<file path="config.mk">
export PLATFORM = ihp-sg13g2
export DESIGN_NAME = compute_unit_pipe
export DESIGN_NICKNAME = d
export VERILOG_FILES = /design/src/rtl/compute_unit_pkg.sv /design/src/rtl/compute_unit_pipe_alu.sv /design/src/rtl/compute_unit_pipe.sv
export SDC_FILE = /design/constraint.sdc
export NUM_CORES = 1
export LEC_CHECK = 0
export ABC_AREA = 1
export BUFFER_PORTS_ARGS = -buffer_cell sg13g2_buf_2
export CORE_ASPECT_RATIO = 1.75
export CORE_MARGIN = 35
export CORE_UTILIZATION = 59
export CTS_BUF_LIST = sg13g2_buf_8
export DETAILED_ROUTE_END_ITERATION = 6
export PLACE_DENSITY = 0.85
export REMOVE_ABC_BUFFERS = 1
export SETUP_SLACK_MARGIN = 0.4
export SLEW_MARGIN = 20
export SYNTH_ARGS = -nofsm -noshare
export SYNTH_HDL_FRONTEND = slang
export SYNTH_HIERARCHICAL = 1
export SYNTH_SLANG_ARGS = --single-unit
</file>
<file path="constraint.sdc">
create_clock -name clk -period 5.4 [get_ports clk]
set_input_delay 0.54 -clock clk [delete_from_list [all_inputs] [get_ports clk]]
set_output_delay 0.54 -clock clk [all_outputs]
set_load 0.02 [all_outputs]
</file>
<file path="src/rtl/compute_unit_pkg.sv">
// Shared opcode constants and instruction field helpers
// for the register-file compute unit.
package compute_unit_pkg;

   localparam logic [3:0] OP_NOP = 4'h0;
   localparam logic [3:0] OP_LD  = 4'h1;
   localparam logic [3:0] OP_ADD = 4'h2;
   localparam logic [3:0] OP_SUB = 4'h3;
   localparam logic [3:0] OP_AND = 4'h4;
   localparam logic [3:0] OP_OR  = 4'h5;
   localparam logic [3:0] OP_NOT = 4'h6;
   localparam logic [3:0] OP_XOR = 4'h7;
   localparam logic [3:0] OP_SHL = 4'h8;
   localparam logic [3:0] OP_SHR = 4'h9;
   localparam logic [3:0] OP_MOV = 4'hA;
   localparam logic [3:0] OP_CMP = 4'hB;

   // Register id fields are at most 16 bits wide.
   function automatic logic [15:0] f_fld(
      input logic [63:0] instr,
      input int          ra,
      input int          idx
   );
      logic [63:0] m;
      m = (64'd1 << ra) - 64'd1;
      f_fld = 16'((instr >> (idx * ra)) & m);
   endfunction

   function automatic logic [3:0] f_op(
      input logic [63:0] instr,
      input int          ra
   );
      f_op = 4'((instr >> (3 * ra)) & 64'hF);
   endfunction

   function automatic logic [15:0] f_tgt(
      input logic [63:0] instr,
      input int          ra
   );
      f_tgt = f_fld(instr, ra, 2);
   endfunction

   function automatic logic [15:0] f_src0(
      input logic [63:0] instr,
      input int          ra
   );
      f_src0 = f_fld(instr, ra, 1);
   endfunction

   function automatic logic [15:0] f_src1(
      input logic [63:0] instr,
      input int          ra
   );
      f_src1 = f_fld(instr, ra, 0);
   endfunction

endpackage

</file>
<file path="src/rtl/compute_unit_pipe_alu.sv">
// Combinational ALU: result, carry/borrow and
// writeback/illegal qualifiers for one instruction.
module cu_alu
   import compute_unit_pkg::*;
#(
   parameter int DATA_W = 8,
   parameter int IMM_W  = 8
) (
   input  logic [3:0]        op,
   input  logic [DATA_W-1:0] a,
   input  logic [DATA_W-1:0] b,
   input  logic [IMM_W-1:0]  imm,
   output logic [DATA_W-1:0] data,
   output logic              carry,
   output logic              writes,
   output logic              illegal
);

   logic [DATA_W:0]          sum;
   logic [DATA_W:0]          diff;
   logic [DATA_W+IMM_W-1:0]  ext;

   assign sum  = {1'b0, a} + {1'b0, b};
   assign diff = {1'b0, a} - {1'b0, b};
   assign ext  = {{DATA_W{1'b0}}, imm};

   // Opcode decode and datapath select
   always_comb begin
      data    = '0;
      carry   = 1'b0;
      writes  = 1'b0;
      illegal = 1'b0;
      unique case (1'b1)
         (op == OP_NOP): ;
         (op == OP_LD): begin
            data   = ext[DATA_W-1:0];
            writes = 1'b1;
         end
         (op == OP_ADD): begin
            data   = sum[DATA_W-1:0];
            carry  = sum[DATA_W];
            writes = 1'b1;
         end
         (op == OP_SUB): begin
            data   = diff[DATA_W-1:0];
            carry  = diff[DATA_W];
            writes = 1'b1;
         end
         (op == OP_AND): begin
            data   = a & b;
            writes = 1'b1;
         end
         (op == OP_OR): begin
            data   = a | b;
            writes = 1'b1;
         end
         (op == OP_NOT): begin
            data   = ~a;
            writes = 1'b1;
         end
         (op == OP_XOR): begin
            data   = a ^ b;
            writes = 1'b1;
         end
         (op == OP_SHL): begin
            data   = {a[DATA_W-2:0], 1'b0};
            carry  = a[DATA_W-1];
            writes = 1'b1;
         end
         (op == OP_SHR): begin
            data   = {1'b0, a[DATA_W-1:1]};
            carry  = a[0];
            writes = 1'b1;
         end
         (op == OP_MOV): begin
            data   = a;
            writes = 1'b1;
         end
         (op == OP_CMP): begin
            data  = diff[DATA_W-1:0];
            carry = diff[DATA_W];
         end
         default: illegal = 1'b1;
      endcase
   end

endmodule

</file>
<file path="src/rtl/compute_unit_pipe.sv">
// Two-stage register-file compute unit: decode/operand
// read in S1, execute + writeback + result register in S2.
module compute_unit_pipe
   import compute_unit_pkg::*;
#(
   parameter  int DATA_W   = 8,
   parameter  int NUM_REGS = 16,
   localparam int RA       = $clog2(NUM_REGS),
   localparam int INSTR_W  = 4 + 3 * RA
) (
   input  logic               clk,
   input  logic               rst_n,
   input  logic               ena,
   input  logic               in_valid,
   output logic               in_ready,
   input  logic [INSTR_W-1:0] in_instr,
   output logic               res_valid,
   input  logic               res_ready,
   output logic [DATA_W-1:0]  res_data,
   output logic [RA-1:0]      res_tgt,
   output logic               res_zero,
   output logic               res_carry,
   output logic               res_illegal,
   input  logic [RA-1:0]      dbg_addr,
   output logic [DATA_W-1:0]  dbg_data
);

   logic [DATA_W-1:0] regs [NUM_REGS];

   logic              adv;
   logic [3:0]        d_op;
   logic [RA-1:0]     d_tgt;
   logic [RA-1:0]     d_s0;
   logic [RA-1:0]     d_s1;
   logic [DATA_W-1:0] d_a;
   logic [DATA_W-1:0] d_b;

   logic              s1_valid;
   logic [3:0]        s1_op;
   logic [RA-1:0]     s1_tgt;
   logic [DATA_W-1:0] s1_a;
   logic [DATA_W-1:0] s1_b;
   logic [2*RA-1:0]   s1_imm;

   logic [DATA_W-1:0] x_data;
   logic              x_carry;
   logic              x_wr;
   logic              x_ill;
   logic              fwd;

   assign adv      = ena & ~(res_valid & ~res_ready);
   assign in_ready = adv & rst_n;
   assign dbg_data = regs[dbg_addr];

   assign d_op  = f_op(64'(in_instr), RA);
   assign d_tgt = RA'(f_tgt(64'(in_instr), RA));
   assign d_s0  = RA'(f_src0(64'(in_instr), RA));
   assign d_s1  = RA'(f_src1(64'(in_instr), RA));

   // The S2 result is written at the same edge that
   // latches the new operands, so forward it here.
   assign fwd = s1_valid & x_wr;

   // Operand read with bypass from the executing instruction
   always_comb begin
      d_a = regs[d_s0];
      d_b = regs[d_s1];
      if (fwd && (s1_tgt == d_s0)) d_a = x_data;
      if (fwd && (s1_tgt == d_s1)) d_b = x_data;
   end

   cu_alu #(
      .DATA_W (DATA_W),
      .IMM_W  (2 * RA)
   ) u_alu (
      .op      (s1_op),
      .a       (s1_a),
      .b       (s1_b),
      .imm     (s1_imm),
      .data    (x_data),
      .carry   (x_carry),
      .writes  (x_wr),
      .illegal (x_ill)
   );

   // S1 decode register: captures accepted instruction
   always_ff @(posedge clk) begin
      if (!rst_n) begin
         s1_valid <= 1'b0;
         s1_op    <= '0;
         s1_tgt   <= '0;
         s1_a     <= '0;
         s1_b     <= '0;
         s1_imm   <= '0;
      end else if (adv) begin
         s1_valid <= in_valid;
         if (in_valid) begin
            s1_op  <= d_op;
            s1_tgt <= d_tgt;
            s1_a   <= d_a;
            s1_b   <= d_b;
            s1_imm <= {d_s0, d_s1};
         end
      end
   end

   // S2: writeback to the regfile and load the result beat
   always_ff @(posedge clk) begin
      if (!rst_n) begin
         for (int i = 0; i < NUM_REGS; i++) regs[i] <= '0;
         res_valid   <= 1'b0;
         res_data    <= '0;
         res_tgt     <= '0;
         res_zero    <= 1'b0;
         res_carry   <= 1'b0;
         res_illegal <= 1'b0;
      end else if (adv) begin
         res_valid <= s1_valid;
         if (s1_valid) begin
            res_data    <= x_data;
            res_tgt     <= s1_tgt;
            res_zero    <= (x_data == '0);
            res_carry   <= x_carry;
            res_illegal <= x_ill;
            if (x_wr) regs[s1_tgt] <= x_data;
         end
      end
   end

endmodule
</file>
[Word-level counts from Yosys, hierarchy flattened]
Memories as Yosys holds them, arrays and structs flattened. A register that Yosys moved wholly into a read port is not among the register bits.
Cells that the tools add are included.
Storage, ports and cells
  output and inout port bits: 25
  word-level logic and storage cells: 96
  memories kept: 1
  bits in registers: 33
  RAM bits: 128
  input bits: 25
Memories
  regs: depth 16, bits a word 8, rd ports 3, clocked after memory_dff 2, wr ports 16, line compute_unit_pipe.sv:28  | logic [DATA_W-1:0] regs [NUM_REGS];
Cells by class
  bitwise logic cells: 9
  equal/unequal tests: 11
  reduce and logical (&&, ||, !) cells: 7
  muxes and demuxes: 56
  $add $sub $neg: 2
Operator list (number)
  2-to-1 mux 8 bit: 13
  2-to-1 mux 1 bit: 42
  == test 4 x 3 -> 1 bit (second input constant): 4
  == test 4 bit (second input constant): 4
  adder 8 x 8 -> 9 bit: 1
  subtractor 8 x 8 -> 9 bit: 1
  bitwise AND 8 bit: 1
  == test 4 x 2 -> 1 bit (second input constant): 2
  zero test 8 bit: 1
  NOT 8 bit: 1
  bitwise OR 8 bit: 1
  OR reduction 8 bit: 1
  XOR 8 bit: 1
  == test 4 x 1 -> 1 bit (second input constant): 1
  zero test 4 bit: 1
  2-to-1 mux 4 bit: 1
  AND reduction 2 bit: 2
  bitwise AND 1 bit: 3
  zero test 1 bit: 2
  NOT 1 bit: 2

[Longest topological paths before layout]
Gate-level depths: netlist of the first run.
  word-level depth: 19
  depth in mapped cells: 20
  mapped depth without buffers: 20

[By module]
The synthesis of the first run kept the hierarchy.
Modules (own cells, without submodules)
  compute_unit_pipe: area an instance 20353.8 µm², seq. area each 8671.0 µm², instances 1, cells an instance 1627
  cu_alu: area an instance 1814.1 µm², seq. area each 0.0 µm², instances 1, cells an instance 203

[Worst setup path after synthesis of the first run]
Ideal clock, no wire load.
  path kind: in2out
  start point: input dbg_addr[2]
  end point: output dbg_data[0]
  arrival: 1381 ps
  data required time: 4860 ps
  cell stages on the path: 8
  setup slack: 3479 ps
  cell sequence: buf_1 -> inv_1 -> buf_1 -> buf_1 -> nand2_1 -> nand3_1 -> nand3_1 -> a22oi_1
On the way
  cells in the longest elaborated chain, start to end: 1
RTL lines
  from (decl): line compute_unit_pipe.sv:24  | input logic [RA-1:0] dbg_addr,
  memory (16 x 8 bit)
  to (decl): line compute_unit_pipe.sv:25  | output logic [DATA_W-1:0] dbg_data
Every way passes these cells.

[Worst setup path after layout of the first run]
Ends and elaborated chain as after synthesis.

==> results.json, run 1 <==
{
  "wl_per_cell_um": 28.29,
  "final.period_utilization_pct": 48.89,
  "hp-class": "flip-flop to flip-flop",
  "clock_latency_ns": 0.32,
  "clockBufferDepth": 3,
  "slowest_stage": "buf_1",
  "num_io_pins": 50,
  "outcome": "finished with violations",
  "antenna_found_initial": 0,
  "peakVddDrop_v": 0.004835,
  "worst_pin_slew_ns": 0.6818,
  "die_width_um": 216.5,
  "synth-seq-cells": 177,
  "syn_avg_cell_area_um2": 12.11,
  "synth_flop_cell": "dfrbpq_1",
  "min_period_ns": 2.640,
  "cts_buffers": 49,
  "synth-compound-area-share_pct": 15.79,
  "clock_sinks": 177,
  "rsz0062_at_grt": "false",
  "port_buffers": 49,
  "pwr-share-seq_pct": 56.1,
  "cts-root-buf": "buf_8",
  "clock_skew_ns": 0.01201,
  "worstPathArrival_ns": 2.10,
  "cp_common_cell": "buf_1",
  "drv_slew": 0,
  "vias_per_cell": 6.543,
  "power_frac_clock_pct": 33.4,
  "intPower_mw": 2.565,
  "first_pass_iters": 5,
  "synth_seq_area_share_pct": 39.12,
  "reg2reg_slack_ns": 2.99,
  "die_h_um": 326.4,
  "grt-ovfl-total": 0,
  "start_util_pct": 59.79,
  "pwr-share-comb_pct": 10.6,
  "clk_pin_slew_worst_paths_ns": 0.03,
  "final-seq-area_um2": 8671,
  "remaining_drc_errors": 0,
  "start_kind": "primary input",
  "crit_type": "primary input to primary output",
  "hold_start": "res_illegal",
  "fill_cells": 1975,
  "setup_violations": 0,
  "area_growth_pct": 13.64,
  "synthSimpleGateAreaFrac_pct": 34.81,
  "diodes": 0,
  "cts_hold_buf": 0,
  "holdWs_ns": 0.2839,
  "rows": 67,
  "cp_max_fo": 8,
  "yosys-top-cells-count": "nand2_1 (463), nand3_1 (313), o21ai_1 (232)",
  "nets": 2149,
  "timing.fmax_mhz": 378.8,
  "switching_share_pct": 20.66,
  "yosys.area.top_type_share_pct": 39.12,
  "crit_chain": "buf_2, buf_1, buf_1, buf_1, buf_1, buf_1, nand2_1, nand3_1, and2_1, a21oi_1, a22oi_1, buf_2",
  "ys_types": 28,
  "timing.rr.start": "s1_op[2]",
  "grt_pass1_wl_um": 90090,
  "drtAntennaViolNets": 0,
  "track_usage_pct": 11.08,
  "reg2reg_to": "res_zero",
  "fin_setup_tns_ns": 0,
  "post-cts-setup-buffer-count": 0,
  "total_leakage_power_nw": 842.3,
  "hold_viol_final": 0,
  "synthCells": 1830,
  "drt_iter0_markers": 1599,
  "tapCellCount": 0,
  "synthMuxAreaShare_pct": 0,
  "gp_congestion": 0.5438,
  "grt_max_degree": 17,
  "max_stage_delay_ns": 0.21,
  "crit_path_start": "dbg_addr[2]",
  "syn_area_um2": 22170,
  "multi_input_area_um2": 11440,
  "max_slew_margin_pct": 72.81,
  "h-tree-depth": 5,
  "endpoint": "dbg_data[0]",
  "cap_violations": 0,
  "violations": "max-fanout violations",
  "wirelength_um": 60450,
  "reg2reg_depth": 14,
  "synth_xor_area_share_pct": 0.9822,
  "netlist_top_cells_area": "dfrbpq_1 (39%), nand2_1 (15%), nand3_1 (13%), o21ai_1 (9.5%), a21oi_1 (5.2%)",
  "synth_comb_area_leader": "simple AND/OR/NAND/NOR gates",
  "yosysMostFrequentCell": "nand2_1",
  "core_um2": 37080,
  "p_sw_mw": 0.6683,
  "yosysTopAreaCell": "dfrbpq_1",
  "cp.required_ns": 4.86,
  "p_per_area_nw_per_um2": 128.4,
  "yosys_warnings": 4,
  "cp-end-kind": "primary output",
  "vias": 13982,
  "grt_pass1_vias": 12355,
  "dp_hpwl_um": 49240,
  "drv_fanout": 1,
  "die_area_um2": 70680,
  "cts-resized-gates": 0,
  "drive_above_1_share_pct": 7.206,
  "cts_tree": "done"
}
[how the worst min path moves through the flow]
stage / to / slack [ns] / cells after the start
3_5_place_dp: res_illegal / 0.28 / 2
6_report: res_illegal / 0.28 / 2
5_1_grt: regs[11][4] / 0.31 / 2
4_1_cts: res_illegal / 0.29 / 2
2_1_floorplan: regs[11][3] / 0.27 / 2
3_3_place_gp: res_illegal / 0.28 / 2
[critical path, delay by kind of cell]
kind            cells  cell delay (ns)
buf+inv             7             1.15
compound gates      2             0.19
simple gates        3             0.22
[cell families after synthesis]
family,Yosys count
AOI/OAI and AO/OA,379
xor gates and xnor gates,15
buffers and inverters,317
DFF,177
other,1
and+or+nand+nor,941
[power groups by stage]
stage               clock [mW]  combinational, mW  sequential [mW]
finish                    1.08              0.342             1.81
global route              1.14              0.373             1.81
CTS                       1.08              0.332             1.81
detailed placement           0              0.330             1.83
global placement             0              0.323             1.83
floorplan                    0              0.177             1.83
[flip-flops by register name (all words and copies together) (netlist names), 4 cells and up]
| name | flops |
|---|---|
| regs | 128 |
| res_data | 8 |
| s1_a | 8 |
| s1_b | 8 |
| s1_imm | 8 |
| res_tgt | 4 |
| s1_op | 4 |
| s1_tgt | 4 |
[cells in the final DEF, fill, tap and decap left out, types with 3 or more instances in the layout]
| master | Yosys | routed |
|---|---|---|
| inv_2 | 14 | 14 |
| and2_1 | 12 | 12 |
| tiehi | 1 | 177 |
| nor4_2 | 4 | 4 |
| a21oi_1 | 126 | 126 |
| nand2b_1 | 18 | 18 |
| nand2_1 | 463 | 463 |
| a221oi_1 | 7 | 7 |
| a22oi_1 | 14 | 14 |
| buf_1 | 106 | 149 |
| nand2_2 | 34 | 34 |
| inv_1 | 172 | 187 |
| nor2b_1 | 4 | 4 |
| o21ai_1 | 232 | 232 |
| nand3_1 | 313 | 313 |
| buf_8 | 1 | 49 |
| dfrbpq_1 | 177 | 177 |
| nor2_2 | 3 | 3 |
| nor2_1 | 70 | 70 |
| xnor2_1 | 8 | 8 |
| buf_2 | 23 | 49 |
| xor2_1 | 7 | 7 |
| nand4_1 | 7 | 7 |
| nor3_1 | 7 | 7 |
| nor4_1 | 4 | 4 |
[routing by layer]
| layer | wire length (um) | part of all wire, % | global-route usage (%) |
|---|---|---|---|
| Metal4 | 11420 | 19 | 3.248 |
| Metal5 | 23 | 0.038 | 0 |
| Metal2 | 27360 | 45 | 29.21 |
| Metal3 | 21650 | 36 | 13.89 |
[metrics by stage]
stage	std cells	power (mW)	utilization (%)	setup WS, ns	area, um2
finish	2137	3.234	67.95	2.760	25190
global route	2137	3.323	67.95	2.670	25190
CTS	2137	3.224	67.95	2.786	25190
detailed placement	2073	2.159	64.61	2.791	23960
global placement	2073	2.151	64.61	2.816	23960
floorplan	1875	2.005	-	3.285	22430
[area by class of cell]
cell class,count,share of cell area (%)
timing repair buffer,198,6.057
clock inverter,15,0.3241
inverter,186,4.120
clock buffer,49,4.588
tie,177,5.099
multi-input combinational,1335,45.39
sequential,177,34.42
Power figures use the tool's default switching activity.
==> run 2: changes to the inputs <==
clock period = 2.5 ns   (was 5.4 ns; I/O delays follow)
==> results.json, run 2 (synthesized netlist as in run 1, its figures left out) <==
{
  "outcome": "finished with violations",
  "violations": "max-fanout violations",
  "power_frac_clock_pct": 33.3,
  "cap_violations": 0,
  "total_leakage_power_nw": 832.4,
  "intPower_mw": 5.550,
  "die_width_um": 216.5,
  "start_util_pct": 59.79,
  "hold_viol_final": 0,
  "clock_sinks": 177,
  "vias": 14521,
  "crit_chain": "inv_1, nor2_1, inv_1, nor2_1, nand2b_1, o21ai_1, a221oi_1, nand4_1, buf_2, nor4_1, nand3_1, a21oi_1",
  "grt_max_degree": 17,
  "num_io_pins": 50,
  "grt-ovfl-total": 0,
  "switching_share_pct": 21.18,
  "p_sw_mw": 1.492,
  "dp_hpwl_um": 50940,
  "clock_latency_ns": 0.32,
  "drv_fanout": 1,
  "fin_setup_tns_ns": 0,
  "track_usage_pct": 11.66,
  "die_h_um": 326.4,
  "setup_violations": 0,
  "cp-end-kind": "flip-flop",
  "wl_per_cell_um": 29.88,
  "hp-class": "primary input to flip-flop",
  "power_mw": 7.043,
  "first_pass_iters": 5,
  "timing.fmax_mhz": 482.8,
  "port_buffers": 49,
  "peakVddDrop_v": 0.01172,
  "area_growth_pct": 14.39,
  "drive_above_1_share_pct": 8.225,
  "vias_per_cell": 6.748,
  "use_metal2_pct": 29.90,
  "start_kind": "flip-flop",
  "tapCellCount": 0,
  "pwr-share-comb_pct": 11.1,
  "drv_slew": 0,
  "rows": 67,
  "slowest_stage": "nand4_1",
  "max_stage_delay_ns": 0.46,
  "antenna_found_initial": 0,
  "grt_pass1_wl_um": 94160,
  "rsz0062_at_grt": "true",
  "h-tree-depth": 5,
  "wirelength_um": 64300,
  "clock_skew_ns": 0.01206,
  "cp.required_ns": 2.68,
  "pwr-share-seq_pct": 55.6,
  "diodes": 0,
  "crit_type": "flip-flop to flip-flop",
  "drt_iter0_markers": 1522,
  "final_util_pct": 68.39,
  "cts_tree": "done",
  "die_area_um2": 70680,
  "clk_pin_slew_worst_paths_ns": 0.03,
  "worstPathArrival_ns": 2.25,
  "grt.busiest_layer": "Metal2",
  "gp_congestion": 0.5897,
  "cp_max_fo": 8,
  "max_slew_margin_pct": 79.27,
  "clockBufferDepth": 3,
  "final_common_cell": "nand2_1",
  "cts-root-buf": "buf_8",
  "core_um2": 37080,
  "p_per_area_nw_per_um2": 277.7,
  "largest_reg_flops": 128,
  "layout_common_cells": "nand2_1 (462), nand3_1 (313), o21ai_1 (232)",
  "use_metal4_pct": 3.631,
  "nets": 2164,
  "fill_cells": 1952,
  "final.period_utilization_pct": 82.85,
  "largest-register": "regs",
  "remaining_drc_errors": 0,
  "placed_area_um2": 24020,
  "drtAntennaViolNets": 0,
  "grtUsagemetal3_pct": 15.08,
  "grt_pass1_vias": 12815,
  "cts_buffers": 49,
  "final_area_um2": 25360,
  "min_period_ns": 2.071,
  "worst_pin_slew_ns": 0.5197
}
## run 2: cell types whose count changed in the layout (fill, tap and decap cells not counted), sizes merged
cell,change
buf,+15
## run 2: path summary, 6_finish.rpt
check,from,slack (ns),end,cells past startpoint
worst min-delay path,in_instr[8],0.15,s1_tgt[0],3
worst max register to register,s1_op[2],0.43,res_zero,12
worst max-delay path,s1_op[2],0.43,res_zero,12
worst min register to register,res_carry,0.29,res_carry,2
## run 2: repair_timing
action / CTS / global route
endpoints found under the hold margin: 0 / 0
pin swaps: 0 / 5
setup endpoints to repair: 23 / 101
gates resized for setup: 6 / 7
hold buffers: 0 / 0
setup buffers: 0 / 8
## run 2: metal layers
layer	routed length, um	part of all wire (%)
Metal2	27810	43
Metal3	23310	36
Metal4	12720	20
Metal5	463	0.72
## run 2: stage by stage
stage | hold slack [ns] | setup slack, ns | instances
6_report | 0.1462 | 0.4288 | 2152
5_1_grt | 0.1077 | 0.2871 | 2152
4_1_cts | 0.1180 | 0.4144 | 2144
3_5_place_dp | 0.2830 | 0.1985 | 2080
3_3_place_gp | 0.2775 | 0.2821 | 2080
2_1_floorplan | 0.2679 | 0.6459 | 1875
## run 2: layout make-up
type,instances,area [um2],area share [%]
Sequential cell,177,8675,34.21
Tie cell,177,1285,5.066
Inverter,186,1040,4.100
Multi-Input combinational cell,1335,11450,45.16
Clock buffer,49,1156,4.558
Timing Repair Buffer,213,1671,6.590
Clock inverter,15,81.65,0.3220
## run 2: critical path: cells and delay by family (launching register included)
| kind | cells | cell delay [ns] |
|---|---|---|
| AO/OA/AOI/OAI | 3 | 0.22 |
| buffers and inverters | 3 | 0.45 |
| flip-flops | 1 | 0.23 |
| AND/OR/NAND/NOR | 6 | 1.03 |
## run 2: power by group through the flow
stage	Sequential [mW]	Clock [mW]	Combinational (mW)
6_report	3.92	2.35	0.778
3_3_place_gp	3.95	0	0.727
3_5_place_dp	3.95	0	0.740
5_1_grt	3.92	2.46	0.839
4_1_cts	3.92	2.34	0.746
2_1_floorplan	3.95	0	0.383
==> run 3: changes to the inputs <==
CORE_UTILIZATION = 58   (was 59)
PLACE_DENSITY = 0.87   (was 0.85)
clock period = 1.7 ns   (was 2.5 ns; I/O delays follow)
==> results.json, run 3 (synthesized netlist as in run 1, its figures left out) <==
{
  "outcome": "finished with violations",
  "violations": "max-fanout violations, negative setup slack",
  "nets": 2410,
  "wl_metal2_um": 33740,
  "die_h_um": 328.6,
  "wirelength_um": 84000,
  "cp.required_ns": 1.90,
  "clock_skew_ns": 0.01580,
  "final_common_cell": "nand2_1",
  "diodes": 0,
  "timing.fmax_mhz": 510.5,
  "fin_ws_ns": -0.2590,
  "largest-register": "regs",
  "peakVddDrop_v": 0.007832,
  "die_area_um2": 71570,
  "grt-ovfl-total": 0,
  "worst_pin_slew_ns": 0.3350,
  "fin_setup_tns_ns": -8.605,
  "pwr-share-seq_pct": 51.1,
  "p_per_area_nw_per_um2": 370.3,
  "antenna_found_initial": 0,
  "place_ws_ns": -0.1167,
  "track_usage_pct": 13.55,
  "drt_iter0_markers": 2414,
  "num_io_pins": 50,
  "holdWs_ns": 0.05504,
  "tapCellCount": 0,
  "hp-class": "primary input to flip-flop",
  "switching_share_pct": 23.17,
  "wl_per_cell_um": 35.03,
  "min_period_ns": 1.959,
  "final_area_um2": 30470,
  "clockBufferDepth": 3,
  "gp_congestion": 0.5519,
  "remaining_drc_errors": 0,
  "h-tree-depth": 5,
  "final_util_pct": 81.63,
  "start_util_pct": 59.40,
  "grt_pass1_wl_um": 110400,
  "drv_fanout": 1,
  "drtAntennaViolNets": 0,
  "vias": 17500,
  "reg2reg_depth": 22,
  "start_kind": "flip-flop",
  "largest_reg_flops": 128,
  "final.period_utilization_pct": 115.2,
  "clk_pin_slew_worst_paths_ns": 0.03,
  "port_buffers": 49,
  "drv_slew": 0,
  "wl_metal4_um": 22260,
  "cts_tree": "done",
  "cp_max_fo": 5,
  "cap_violations": 0,
  "grt_pass1_vias": 14542,
  "layout_common_cells": "nand2_1 (359), nand3_1 (313), buf_1 (251)",
  "rows": 67,
  "die_width_um": 217.8,
  "intPower_mw": 8.666,
  "core_um2": 37320,
  "max_slew_margin_pct": 86.64,
  "crit_type": "flip-flop to flip-flop",
  "hold_viol_final": 0,
  "total_leakage_power_nw": 722.7,
  "placed_area_um2": 24720,
  "vias_per_cell": 7.298,
  "clock_latency_ns": 0.33,
  "setup_violations": 95,
  "cts-root-buf": "buf_8",
  "cp-end-kind": "flip-flop",
  "worstPathArrival_ns": 2.16,
  "grt_max_degree": 17,
  "hold_depth": 3,
  "first_pass_iters": 5,
  "pwr-share-comb_pct": 17.1,
  "rsz0062_at_grt": "true",
  "clock_sinks": 177,
  "cts_hold_buf": 0,
  "p_sw_mw": 2.613,
  "cts_buffers": 49,
  "dp_hpwl_um": 50250,
  "area_growth_pct": 37.43,
  "drive_above_1_share_pct": 24.35,
  "power_frac_clock_pct": 31.8,
  "dr_wl_metal3_um": 27020
}
-- run 3: changes by cell type in the layout (fill, tap and decap cells not counted), sizes merged --
| cell | before | now |
|---|---|---|
| buf | 262 | 508 |
-- run 3: worst paths after layout --
path / slack (ns) / endpoint / startpoint
worst max-delay path: -0.26 / s1_b[7] / s1_a[1]
worst min-delay path: 0.06 / s1_tgt[0] / in_instr[8]
worst max register to register: -0.26 / s1_b[7] / s1_a[1]
worst min register to register: 0.29 / res_data[1] / res_data[1]
-- run 3: power groups by stage --
stage,Clock [mW],Sequential [mW],Combinational (mW)
after floorplan,0,5.81,0.563
after global placement,0,5.80,1.12
after detailed placement,0,5.80,1.14
after CTS,3.42,5.76,1.56
after global routing,3.70,5.77,2.00
final,3.58,5.77,1.93
-- run 3: metal layers --
metal / up-vias / GRT usage (%) / part of all wire, %
Metal3: 2368 / 15.91 / 32
Metal4: 226 / 6.312 / 26
Metal1: 7123 / - / -
Metal5: - / 0 / 1.2
Metal2: 7783 / 34.73 / 40
-- run 3: stage by stage --
| stage | total power, mW | std cells |
|---|---|---|
| finish | 11.28 | 2398 |
| global route | 11.47 | 2398 |
| CTS | 10.74 | 2325 |
| detailed placement | 6.944 | 2144 |
| global placement | 6.919 | 2144 |
| floorplan | 6.369 | 1875 |
-- run 3: final cells by class --
| class | count | area [um2] |
|---|---|---|
| Sequential cell | 177 | 8756 |
| Timing Repair Buffer | 459 | 5724 |
| Multi-Input combinational cell | 1335 | 12150 |
| Fill cell | 1274 | 6855 |
| Tie cell | 177 | 1285 |
| Clock inverter | 15 | 81.65 |
| Clock buffer | 49 | 1156 |
| Inverter | 186 | 1312 |
-- run 3: critical path, stage by stage, from the launching register on --
cell      delay (ns)
dfrbpq_2        0.22
buf_1           0.11
nand2b_1        0.11
nand2_2         0.07
nand2_2         0.07
nand2_2         0.04
nand2_2         0.08
nand2_2         0.05
nand2_2         0.07
nand2_2         0.05
nand2_2         0.07
nand2_2         0.06
nand2_2         0.06
nand2_2         0.04
xnor2_1         0.10
nand2_1         0.11
nand2_2         0.10
buf_2           0.11
buf_8           0.07
nor2_2          0.03
nor2_2          0.06
nand2_2         0.06
a21oi_1         0.09
-- run 3: repair_timing --
action / in CTS / in global routing
gates resized for setup: 377 / 139
gates cloned: 0 / 0
setup endpoints to repair: 162 / 175
pin swaps: 108 / 86
setup buffers: 117 / 73
